--- src/rtl/divide_pkg.sv ---
// Shared types and constants for the iterative restoring divider.
package divide_pkg;

  localparam int DEFAULT_WIDTH = 32;

  typedef enum logic [1:0] {
    IDLE,
    RUN,
    DONE
  } state_t;

endpackage

--- src/rtl/divide_step.sv ---
// One combinational restoring shift-subtract step of the divider.
module divide_step
  import divide_pkg::*;
#(
  parameter int WIDTH = DEFAULT_WIDTH
) (
  input  logic [WIDTH-1:0] remainder,
  input  logic             dividend_bit,
  input  logic [WIDTH-1:0] divisor,
  output logic [WIDTH-1:0] next_remainder,
  output logic             quotient_bit
);

  logic [WIDTH:0] trial;

  // remainder < divisor always holds, so the WIDTH+1 bit difference is
  // either in [0, divisor) or wraps with its top bit set; that bit is the borrow.
  assign trial          = {remainder, dividend_bit} - {1'b0, divisor};
  assign quotient_bit   = ~trial[WIDTH];
  assign next_remainder = quotient_bit ? trial[WIDTH-1:0]
                                       : {remainder[WIDTH-2:0], dividend_bit};

endmodule

--- src/rtl/divide.sv ---
// Multi-cycle restoring divider: WIDTH steps, one per clock.
// Signed operation is compiled in only when DIVIDE_SIGNED_EN is defined.
module divide
  import divide_pkg::*;
#(
  parameter int WIDTH = DEFAULT_WIDTH
) (
  input  logic             clock,
  input  logic             reset,
  input  logic             start,
  input  logic             is_signed,
  input  logic [WIDTH-1:0] A,
  input  logic [WIDTH-1:0] B,
  output logic             busy,
  output logic             done,
  output logic [WIDTH-1:0] Hi,
  output logic [WIDTH-1:0] Lo
);

  localparam int CW = $clog2(WIDTH + 1);

  state_t           state, next_state;
  logic [CW-1:0]    count;
  logic [WIDTH-1:0] divisor, dividend, rem;
  logic [WIDTH-1:0] step_rem, quot;
  logic             step_q;
  logic [WIDTH-1:0] a_mag, b_mag;

`ifdef DIVIDE_SIGNED_EN
  logic a_neg, b_neg, neg_q, neg_r;

  assign a_neg = is_signed & A[WIDTH-1];
  assign b_neg = is_signed & B[WIDTH-1];
  assign a_mag = a_neg ? -A : A;
  assign b_mag = b_neg ? -B : B;
`else
  logic unused_is_signed;

  assign unused_is_signed = is_signed;
  assign a_mag            = A;
  assign b_mag            = B;
`endif

  divide_step #(.WIDTH(WIDTH)) u_step (
    .remainder     (rem),
    .dividend_bit  (dividend[WIDTH-1]),
    .divisor       (divisor),
    .next_remainder(step_rem),
    .quotient_bit  (step_q)
  );

  // Quotient bits shift into the dividend register as its bits are consumed.
  assign quot = {dividend[WIDTH-2:0], step_q};

  always_ff @(posedge clock) begin
    if (reset) state <= IDLE;
    else       state <= next_state;
  end

  always_comb begin
    next_state = state;
    case (state)
      IDLE:    if (start) next_state = (B == '0) ? DONE : RUN;
      RUN:     if (count == CW'(1)) next_state = DONE;
      DONE:    next_state = IDLE;
      default: next_state = IDLE;
    endcase
  end

  always_comb begin
    busy = (state != IDLE);
    done = (state == DONE);
  end

  always_ff @(posedge clock) begin
    if (reset) begin
      count    <= '0;
      divisor  <= '0;
      dividend <= '0;
      rem      <= '0;
      Hi       <= '0;
      Lo       <= '0;
`ifdef DIVIDE_SIGNED_EN
      neg_q    <= 1'b0;
      neg_r    <= 1'b0;
`endif
    end else begin
      case (state)
        IDLE: begin
          if (start) begin
            count    <= CW'(WIDTH);
            divisor  <= b_mag;
            dividend <= a_mag;
            rem      <= '0;
`ifdef DIVIDE_SIGNED_EN
            neg_q    <= a_neg ^ b_neg;
            neg_r    <= a_neg;
`endif
            // Divide by zero bypasses RUN and reports the raw dividend.
            if (B == '0) begin
              Hi <= A;
              Lo <= '1;
            end
          end
        end
        RUN: begin
          count    <= count - CW'(1);
          rem      <= step_rem;
          dividend <= quot;
          if (count == CW'(1)) begin
`ifdef DIVIDE_SIGNED_EN
            Lo <= neg_q ? -quot : quot;
            Hi <= neg_r ? -step_rem : step_rem;
`else
            Lo <= quot;
            Hi <= step_rem;
`endif
          end
        end
        default: ;
      endcase
    end
  end

endmodule

--- config.mk ---
export PLATFORM = asap7
export DESIGN_NAME = divide
export DESIGN_NICKNAME = d
export VERILOG_FILES = /design/src/rtl/divide_pkg.sv /design/src/rtl/divide_step.sv /design/src/rtl/divide.sv
export SDC_FILE = /design/constraint.sdc
export NUM_CORES = 1
export LEC_CHECK = 0
export BUFFER_PORTS_ARGS = -buffer_cell BUFx4_ASAP7_75t_R
export CAP_MARGIN = 25
export CORE_UTILIZATION = 54
export CORNER = TC
export CTS_CLUSTER_DIAMETER = 25
export CTS_CLUSTER_SIZE = 24
export DETAILED_ROUTE_END_ITERATION = 7
export PLACE_DENSITY = 0.83
export SLEW_MARGIN = 20
export SYNTH_ARGS = -nofsm -noshare
export SYNTH_HDL_FRONTEND = slang
export SYNTH_SLANG_ARGS = --single-unit
--- constraint.sdc ---
# times in ps, capacitances in fF
create_clock -name clock -period 398 [get_ports clock]
set_input_delay 99.5 -clock clock [delete_from_list [all_inputs] [get_ports clock]]
set_output_delay 99.5 -clock clock [all_outputs]
set_load 1 [all_outputs]
Word level (Yosys, flattened, before mapping):

Index checks and enable logic that the tools add are counted.
Widths: inputs -> output; s select.

* bitwise logic cells: 1
* equal/unequal tests: 6
* add/sub/neg operators: 2
* reductions and logical operators: 8
* multiplexer cells: 19

Operators by type and width (number)
* $mux 32: 9
* $pmux 32 s2: 4
* $sub 33x32->33: 1
* $logic_not 32->1: 1
* $pmux 6 s2: 1
* $eq 6x1->1 const B: 1
* $mux 2: 3
* $mux 6: 1
* $ne 2x2->1 const B: 3
* $reduce_and 2->1: 3
* $sub 6x1->6 const B: 1
* $pmux 2 s2: 1
* $reduce_and 4->1: 1
* $reduce_bool 2->1: 2
* $eq 2x1->1 const B: 1
* $eq 2x2->1 const B: 1
* $logic_not 2->1: 1
* $not 1->1: 1

* bits of input ports: 68
* register bits: 168
* output and inout bits: 66
* logic and storage cells: 43

Longest topological paths before layout:

Gate-level depths: netlist of run 1.

* depth in word-level cells: 4
* gate-level depth with buffers: 14
* gate-level depth less buffers: 12

Cells and area by module:

A second synthesis of run 1 with hierarchy kept.

* cell total of the unflattened synthesis: 1259
* area, all modules: 161.036 sq um

By module, submodules not included
* divide: area each 111.041 sq um, sequential area each 48.989 sq um, cells each 803, times used 1
* divide_step: area each 49.995 sq um, sequential area each 0.000 sq um, cells each 456, times used 1

Worst setup path after synthesis of run 1:

OpenSTA, ideal clock, no wires.

* kind: register -> register
* from: register divisor[0]
* to: register rem[11]
* path buffers: 2
* path slack: -32.8 ps
* data required time: 379.3 ps
* library setup time: 18.7 ps
* stages on the path, launching flop included: 15
* data arrival time: 412.1 ps
* period minus slack after synthesis: 430.8 ps
* path through: DFFHQNx1 > INVx1 > AND2x2 > FAx1 > MAJx2 > OA211x2 > OA21x2 > OR3x1 > AO211x2 > XOR2x2 > BUFx12f > BUFx12f > OR3x1 > AOI21x1 > OA21x2

* cells in the longest elaborated chain, start to end: 3

Ends and longest elaborated chain
* from (decl): RTL line divide.sv:24 `logic [WIDTH-1:0] divisor, dividend, rem;`
* from (signal assigned): RTL line divide.sv:92 `divisor <= b_mag;`
* $sub 33x32->33: RTL line divide_step.sv:18 `assign trial = {remainder, dividend_bit} - {1'b0, divisor};`
* $mux 32: RTL line divide_step.sv:20 `assign next_remainder = quotient_bit ? trial[WIDTH-1:0]`
* $pmux 32 s2: RTL line divide.sv:88 `case (state)`
* to (signal assigned): RTL line divide.sv:108 `rem <= step_rem;`
* to (decl): RTL line divide.sv:24

No other way between the ends.
A chain may end at the register's enable or synchronous reset.

Final worst setup path of run 1:

* from: register divisor[0]
* to: register Hi[12]

* cells in the longest elaborated chain, start to end: 4

Ends and longest elaborated chain
* $sub 33x32->33: RTL line divide_step.sv:18
* $mux 32: RTL line divide_step.sv:20
* $mux 32: RTL line divide.sv:110 `if (count == CW'(1)) begin`
* $pmux 32 s2: RTL line divide.sv:88
* to (signal assigned): RTL line divide.sv:116 `Hi <= step_rem;`
* to (decl): RTL line divide.sv:16 `output logic [WIDTH-1:0] Hi,`

No other way between the ends. The select of a mux whose other input is x is not followed.

==> results of run 1 <==
power by group through the flow:
stage / combinational (mW) / sequential [mW] / clock [mW]
2_1_floorplan: 0.773 / 0.669 / 0
3_3_place_gp: 0.990 / 0.669 / 0
3_5_place_dp: 1.00 / 0.670 / 0
4_1_cts: 1.03 / 0.652 / 0.470
5_1_grt: 1.08 / 0.655 / 0.486
6_report: 1.05 / 0.652 / 0.470
worst max-delay path by stage:
stage                     endpoint  slack, ps  cells past startpoint
after CTS                   Hi[30]        -40                     13
after global routing       rem[15]        -57                     14
after global placement     rem[14]        -47                     14
after detailed placement    rem[8]        -52                     13
after floorplan            rem[11]        -29                     14
final                       Hi[12]        -48                     13
state kept, by name, summed over array words and instances, names as in the netlist:
signal    flops
state         2
Lo           32
divisor      32
dividend     32
rem          32
Hi           32
count         6
worst reg2reg max path: stages, from the launching register on:
cell and delay [ps]:
DFFHQNx1 55, INVx1 16, AND2x2 25, FAx1 22, MAJx2 36, OA211x2 35, OA21x2 26, OR3x1 29
AO211x2 27, XOR2x2 52, BUFx6f 33, OR3x1 20, AND3x1 31, OA21x2 26
Yosys cell counts (2+ instances only):
library cell	count	area (um^2)
AND3x1	31	2.71
OR2x2	28	2.45
OR4x1	9	0.919
XNOR2x2	47	7.54
OA31x2	4	0.875
AO211x2	5	1.17
INVx1	152	6.65
AND2x2	81	7.09
BUFx2	64	4.67
XOR2x2	5	0.802
AOI21x1	11	1.28
BUFx6f	3	0.437
OA211x2	125	14.6
AND4x2	2	0.233
AO21x1	39	3.41
NAND3x1	3	0.481
AOI221x1	8	1.63
AO22x1	8	1.05
NAND2x1	103	9.01
OAI21x1	28	3.27
AND4x1	13	1.33
AOI211x1	32	5.60
BUFx12f	3	0.787
MAJx2	12	1.57
NOR3x1	2	0.321
AO221x1	11	1.60
OR3x1	66	5.77
AO32x1	10	1.17
OA21x2	105	10.7
DFFHQNx1	168	49.0
NOR2x1	6	0.525
XNOR2x1	7	1.22
BUFx3	3	0.262
OR5x1	2	0.233
layout make-up:
cell class / instances / area, um^2 / area share
multi-input cells: 809 / 89.9 / 0.486
flip-flops and latches: 168 / 49.0 / 0.265
clock buffers: 19 / 3.92 / 0.0212
inverters: 154 / 6.79 / 0.0367
well taps: 122 / 3.56 / 0.0192
clock inverters: 13 / 3.18 / 0.0172
repair buffers: 288 / 28.6 / 0.155
through the flow:
step / utilization / hold WS [ps]
2_1_floorplan: - / 56.4
3_3_place_gp: 0.642 / 58.2
3_5_place_dp: 0.642 / 58.1
4_1_cts: 0.671 / 49.7
5_1_grt: 0.673 / 46.5
6_report: 0.673 / 50.7
cells by family after synthesis:
kind of cell	Yosys count	share of synthesized area
xor gates and xnor gates	59	0.0631
buffers and inverters	227	0.0854
DFF	168	0.323
AOI/OAI and AO/OA	389	0.310
adders and majority gates	13	0.0117
and+or+nand+nor	348	0.207
what timing repair did:
action	CTS	global route
pin swaps	14	16
cloned	1	1
gates resized for setup	15	7
setup endpoints to repair	66	66
setup buffers	5	2
metal layers:
metal,vias to the layer above,wire [um]
M1,4651,-
M2,6438,1290
M3,915,1690
M4,86,455
M5,0,83
M6,0,0
M7,-,0
==> metrics.yaml, run 1 <==
violations: "setup timing"
reg2reg_from: "divisor[0]"
crit_required_ps: 469
end_kind: "flop"
startpoint: "divisor[0]"
p_clk_frac: 0.217
hold_path_class: "in2reg"
fin_skew_ps: 7.16
max_stage_delay_ps: 55
grt_max_degree: 104
cp_slowest_cell: "DFFHQNx1"
setup_viol: 66
switching_share: 0.353
layout_common_cells: "DFFHQNx1 (168), INVx1 (151), BUFx3 (140), BUFx4 (133), OA211x2 (125)"
period_share: 1.12
area_delta_synth_final_pct: 22.1
cts_sinks: 168
p_int_mw: 1.41
comb_power_share: 0.483
stdcell_area_um2: 185
netlist_instances: 1204
cts_tree: "done"
place_congestion: 0.623
diodes: 0
slew_headroom: 0.314
vdd_drop_max_mv: 6.16
drtIter0Drc: 248
fin_crit_ps: 446
critPathTopFamily: "compound AO/OA/AOI/OAI gates"
yosysUniqueCellTypes: 42
drtAntennaViolNets: 0
fmax_ghz: 2.24
placed_cells: 1532
io_buffer_count: 132
synthFlopType: "DFFHQNx1"
cts-root-buf: "BUFx4"
whs_endpoint: "divisor[8]"
r2r_cells: 13
p_leak_nw: 181
cts_hold_buf: 0
global_route.usage.m4: 0.0287
power_mw: 2.17
final_cells: 1573
switchingPower_mw: 0.765
whs_path_depth: 2
crit_buf_inv: 2
drive_gt1_frac: 0.518
detail_route.wl_per_cell_um: 2.24
clock_latency_ps: 87
drv_cap: 0
vias: 12100
yosysWarnings: 1
slew_violations: 0
crit_chain: "INVx1 > AND2x2 > FAx1 > MAJx2 > OA211x2 > OA21x2 > OR3x1 > AO211x2 > XOR2x2 > BUFx6f > OR3x1 > AND3x1 > OA21x2"
cts_buffer_depth: 2
ios: 134
worst_pin_slew_ps: 220
fin_nets: 1507
dpl.hpwl_um: 2610
crit_type: "reg2reg"
rr_endpoint: "Hi[12]"
syn_avg_cell_area_um2: 0.126
vias_per_cell: 7.69
h-tree-depth: 4
setup_ws_ps: -47.8
cts.reportedPaths.clkPinSlew_ps: 21
top_usage_layer: "M2"
synth_area_um2: 152
yosysSeqAreaShare: 0.323
async_flop_share: 0
drcViolationCount: 0
synth_seq_cells: 168
r2r_slack_ps: -48
gr-usage-m2: 0.292
rsz0062_at_grt: "yes"
track_usage: 0.120
place_area_um2: 176
final_common_cell: "DFFHQNx1"
p_seq_frac: 0.300
initial_utilization: 0.551
use_m3: 0.240
syn_nets: 1273
dr.pass1.iters: 4
dp_slack_ps: -51.7
cp-start-kind: "flop"
grt_pass1_wl_um: 5420
arrival_ps: 517
grt_pass1_vias: 10800
die_area_um2: 352
numCtsBuffers: 17
crit_fanout: 13
chipWidth_um: 18.7
min-delay-start: "B[8]"
coreArea_um2: 275
fill_cells: 1269
outcome: "finished, violations left"
grt_overflow: 0
finalSetupTns_ps: -2604
hold_viol: 0
num_rows: 61
routed_wl_um: 3520
powerDensity_mw_per_mm2: 11700
die_h_um: 18.7
No activity file was read; power rests on OpenSTA's default activity.
==> run 2, diff against run 1 <==
--- a/config.mk
+++ b/config.mk
@@ -7,12 +7,14 @@
 export LEC_CHECK = 0
 export BUFFER_PORTS_ARGS = -buffer_cell BUFx4_ASAP7_75t_R
 export CAP_MARGIN = 25
-export CORE_UTILIZATION = 54
+export CORE_UTILIZATION = 55
 export CORNER = TC
+export CTS_BUF_LIST = BUFx4_ASAP7_75t_R BUFx8_ASAP7_75t_R
 export CTS_CLUSTER_DIAMETER = 25
 export CTS_CLUSTER_SIZE = 24
 export DETAILED_ROUTE_END_ITERATION = 7
-export PLACE_DENSITY = 0.83
+export PLACE_DENSITY = 0.84
+export SETUP_SLACK_MARGIN = 10.0
 export SLEW_MARGIN = 20
 export SYNTH_ARGS = -nofsm -noshare
 export SYNTH_HDL_FRONTEND = slang
==> metrics.yaml, run 2 (synthesis results as in run 1) <==
layout_common_cells: "DFFHQNx1 (168), INVx1 (151), BUFx4 (133), BUFx3 (131), OA211x2 (125)"
cp-start-kind: "flop"
slew_headroom: 0.272
max_stage_delay_ps: 55
cts.reportedPaths.clkPinSlew_ps: 23
drcViolationCount: 0
diodes: 0
drv_cap: 0
vdd_drop_max_mv: 5.04
outcome: "finished, violations left"
period_share: 1.13
hold_slack_ps: 54.4
h-tree-depth: 4
place_congestion: 0.618
crit_chain: "INVx1 > AND2x2 > FAx1 > MAJx2 > OA211x2 > OA21x2 > OR3x1 > AO211x2 > XOR2x2 > BUFx12f > OR3x1 > AND3x2 > OA21x2"
final_common_cell: "DFFHQNx1"
placed_cells: 1527
p_leak_nw: 178
die_area_um2: 346
die_h_um: 18.6
drtIter0Drc: 247
vias: 12000
chipWidth_um: 18.6
dpl.hpwl_um: 2650
initial_utilization: 0.557
track_usage: 0.120
cts_sinks: 168
fin_crit_ps: 451
setup_ws_ps: -53.2
num_rows: 61
worst_pin_slew_ps: 233
numCtsBuffers: 17
drtAntennaViolNets: 0
wl_m2_um: 1290
dp_slack_ps: -50.0
cts-root-buf: "BUFx4"
detail_route.wl_per_cell_um: 2.24
hold_path_class: "in2reg"
final_cells: 1564
powerDensity_mw_per_mm2: 11400
grt_pass1_vias: 10900
fin_skew_ps: 6.88
hold_viol: 0
end_kind: "flop"
crit_type: "reg2reg"
grt_pass1_wl_um: 5410
dr.pass1.iters: 4
grt_max_degree: 104
ios: 134
fin_nets: 1498
fmax_ghz: 2.22
coreArea_um2: 272
topRoutingLayerUsed: "M5"
violations: "setup timing"
crit_fanout: 19
drive_gt1_frac: 0.517
routed_wl_um: 3500
route.m4.wl_um: 389
arrival_ps: 520
clock_latency_ps: 83
multi_input_area_um2: 89.9
cts_buffer_depth: 2
cp_slowest_cell: "DFFHQNx1"
cts_tree: "done"
fill_cells: 1312
grt_overflow: 0
vias_per_cell: 7.65
area_delta_synth_final_pct: 20.7
cts_hold_buf: 0
crit_required_ps: 466
io_buffer_count: 132
dr_wl_m3_um: 1710
setup_viol: 66
regArea_um2: 49.0
slew_violations: 0
rsz0062_at_grt: "yes"
[run 2: cell count changes in the layout (fill, tap and decap cells not counted), moves of 2 or more]
cell    previous run  this run
AND3x2             3         5
BUFx10            18         2
BUFx24             2         0
BUFx3            140       131
BUFx8              0        17
INVx6              0         2
[run 2: path summary, 6_finish.rpt]
kind	depth (start not counted)	end	start	slack (ps)
setup reg to reg	13	Hi[21]	divisor[0]	-53
setup / recovery	13	Hi[21]	divisor[0]	-53
hold / removal	2	divisor[9]	B[9]	54
hold reg to reg	1	dividend[30]	dividend[30]	60
[run 2: cell type report]
cell class / count / share of cell area
clock inverter: 14 / 0.0166
multi-input combinational: 809 / 0.491
tap: 122 / 0.0194
inverter: 154 / 0.0371
timing repair buffer: 279 / 0.151
sequential: 168 / 0.268
clock buffer: 18 / 0.0168
[run 2: metrics by stage]
step                power (mW)  instance area (um^2)  TNS [ps]  utilization
CTS                       2.08                   183     -2221        0.671
finish                    2.09                   183     -2584        0.672
global placement          1.65                   176     -2916        0.646
global route              2.15                   183     -3360        0.672
floorplan                 1.44                   152     -1073            -
detailed placement        1.67                   176     -3050        0.646
[run 2: repair_timing]
item,4_1_cts,5_1_grt
pin swaps,8,5
resized for setup,15,5
setup endpoints to repair,66,66
setup buffers,3,1
cloned,0,1
[run 2: power breakdown]
part / internal [mW] / switching (mW) / total (mW)
Clock: 0.178 / 0.231 / 0.409
Combinational: 0.560 / 0.475 / 1.03
Sequential: 0.600 / 0.0489 / 0.649
[run 2: critical path, delay by kind of cell (launching register included)]
kind | cells | cell delay (ps)
xor+xnor | 1 | 48
buf+inv | 2 | 42
simple gates | 4 | 109
flops | 1 | 55
fa+ha+maj | 2 | 58
compound gates | 4 | 114
[run 2: routing by layer]
| layer | vias to the layer above | track usage |
|---|---|---|
| M6 | 0 | 0 |
| M3 | 850 | 0.246 |
| M2 | 6388 | 0.284 |
| M1 | 4632 | - |
| M4 | 99 | 0.0280 |
| M7 | - | 0 |
| M5 | 0 | 0.0279 |
==> run 3, diff against run 2 <==
--- a/config.mk
+++ b/config.mk
@@ -7,13 +7,15 @@
 export LEC_CHECK = 0
 export BUFFER_PORTS_ARGS = -buffer_cell BUFx4_ASAP7_75t_R
 export CAP_MARGIN = 25
-export CORE_UTILIZATION = 55
+export CELL_PAD_IN_SITES_DETAIL_PLACEMENT = 0
+export CELL_PAD_IN_SITES_GLOBAL_PLACEMENT = 1
+export CORE_UTILIZATION = 43
 export CORNER = TC
 export CTS_BUF_LIST = BUFx4_ASAP7_75t_R BUFx8_ASAP7_75t_R
 export CTS_CLUSTER_DIAMETER = 25
 export CTS_CLUSTER_SIZE = 24
 export DETAILED_ROUTE_END_ITERATION = 7
-export PLACE_DENSITY = 0.84
+export PLACE_DENSITY = 0.83
 export SETUP_SLACK_MARGIN = 10.0
 export SLEW_MARGIN = 20
 export SYNTH_ARGS = -nofsm -noshare
==> metrics.yaml, run 3 (synthesis results as in run 1) <==
drtIter0Drc: 225
p_seq_frac: 0.319
fin_crit_ps: 444
ios: 134
final_common_cell: "DFFHQNx1"
cp-endpoint: "Hi[3]"
top_usage_layer: "M2"
slew_violations: 0
grt_overflow: 0
cts-root-buf: "BUFx4"
cp-start-kind: "flop"
num_rows: 69
gr-usage-m2: 0.241
worst_path_most_repeated_cell: "OR3x1"
violations: "setup timing"
period_share: 1.12
hold_slack_ps: 56.6
die_area_um2: 431
fmax_ghz: 2.25
r2r_cells: 13
fin_skew_ps: 6.69
initial_utilization: 0.434
global_route.usage.m4: 0.0254
comb_power_share: 0.503
worst-path-stages: 13
stdcell_area_um2: 182
vdd_drop_max_mv: 3.90
drtAntennaViolNets: 0
switching_share: 0.347
chipWidth_um: 20.8
fin_nets: 1498
setup_viol: 66
area_delta_synth_final_pct: 20.0
dr.pass1.iters: 4
p_clk_frac: 0.178
clock_latency_ps: 81
cts_tree: "done"
place_congestion: 0.609
cts_sinks: 168
drive_gt1_frac: 0.517
p_int_mw: 1.33
setup_ws_ps: -46.2
dpl.hpwl_um: 2670
switchingPower_mw: 0.707
arrival_ps: 507
die_h_um: 20.8
fill_cells: 1801
io_buffer_count: 132
max_stage_delay_ps: 54
cts.reportedPaths.clkPinSlew_ps: 22
p_leak_nw: 177
hold_path_class: "in2reg"
routed_wl_um: 3510
crit_fanout: 29
grt_pass1_vias: 10400
diodes: 0
h-tree-depth: 4
crit_chain: "INVx1 > AND2x2 > FAx1 > MAJx2 > OA211x2 > OA21x2 > OR3x1 > AO211x2 > XOR2x2 > BUFx12f > OR3x1 > AO21x2 > AOI221x1"
cts_buffer_depth: 2
vias: 11700
crit_type: "reg2reg"
rr_endpoint: "Hi[3]"
layout_common_cells: "DFFHQNx1 (167), INVx1 (151), BUFx4 (136), BUFx3 (135), OA211x2 (125)"
reg2reg_from: "divisor[0]"
detail_route.wl_per_cell_um: 2.22
cp_slowest_cell: "DFFHQNx1"
end_kind: "flop"
place_area_um2: 176
critPathTopFamily: "compound AO/OA/AOI/OAI gates"
rsz0062_at_grt: "yes"
drv_cap: 0
crit_buf_inv: 2
r2r_slack_ps: -46
track_usage: 0.0974
slew_headroom: 0.399
powerDensity_mw_per_mm2: 11200
coreArea_um2: 349
drcViolationCount: 0
grt_pass1_wl_um: 5390
vias_per_cell: 7.42
cts_hold_buf: 0
numCtsBuffers: 17
outcome: "finished, violations left"
startpoint: "divisor[0]"
hold_viol: 0
crit_required_ps: 461
use_m3: 0.189
grt_max_degree: 104
power_mw: 2.04
worst_pin_slew_ps: 192
-- run 3: changes by cell type in the layout (fill, tap and decap cells not counted), sizes merged --
cell,delta
BUF,+3
CKINVDC,-5
INV,+2
-- run 3: final cells by class --
cell class | instances | area (um^2) | share of cell area
clock buffer | 21 | 3.38 | 0.0186
clock inverter | 11 | 1.09 | 0.00602
inverter | 154 | 6.79 | 0.0374
multi-input combinational | 809 | 90.1 | 0.496
sequential | 168 | 49.0 | 0.270
tap | 138 | 4.02 | 0.0221
timing repair buffer | 279 | 27.3 | 0.150
-- run 3: how the worst min path moves through the flow --
stage | startpoint | slack, ps | to | depth (start not counted)
after detailed placement | dividend[30] | 58 | dividend[30] | 1
after CTS | B[8] | 53 | divisor[8] | 2
after global placement | dividend[30] | 59 | dividend[30] | 1
after floorplan | Hi[27] | 56 | Hi[27] | 1
final | B[22] | 57 | divisor[22] | 2
after global routing | B[19] | 50 | divisor[19] | 2
-- run 3: power by group through the flow --
stage	logic [mW]	clock network, mW	registers, mW
2_1_floorplan	0.773	0	0.669
3_3_place_gp	0.994	0	0.668
3_5_place_dp	1.00	0	0.668
4_1_cts	1.02	0.365	0.650
5_1_grt	1.07	0.380	0.653
6_report	1.03	0.363	0.650
-- run 3: routing by layer --
layer  share of wire  wire [um]
M7                 0          0
M6                 0          0
M5             0.022         76
M4             0.082        287
M3              0.47       1640
M2              0.43       1510
-- run 3: per-stage QoR --
stage	utilization	TNS, ps	setup slack [ps]	instances
detailed placement	0.505	-3803	-53.3	1544
floorplan	-	-1073	-29.0	1204
CTS	0.520	-2422	-47.2	1579
global placement	0.505	-3538	-48.5	1544
global route	0.521	-3066	-58.3	1580
finish	0.521	-2251	-46.2	1580
-- run 3: what timing repair did --
item | CTS | global route
resized for setup | 13 | 6
pin swaps | 6 | 4
endpoints found under the setup margin | 66 | 66
setup buffers | 3 | 1
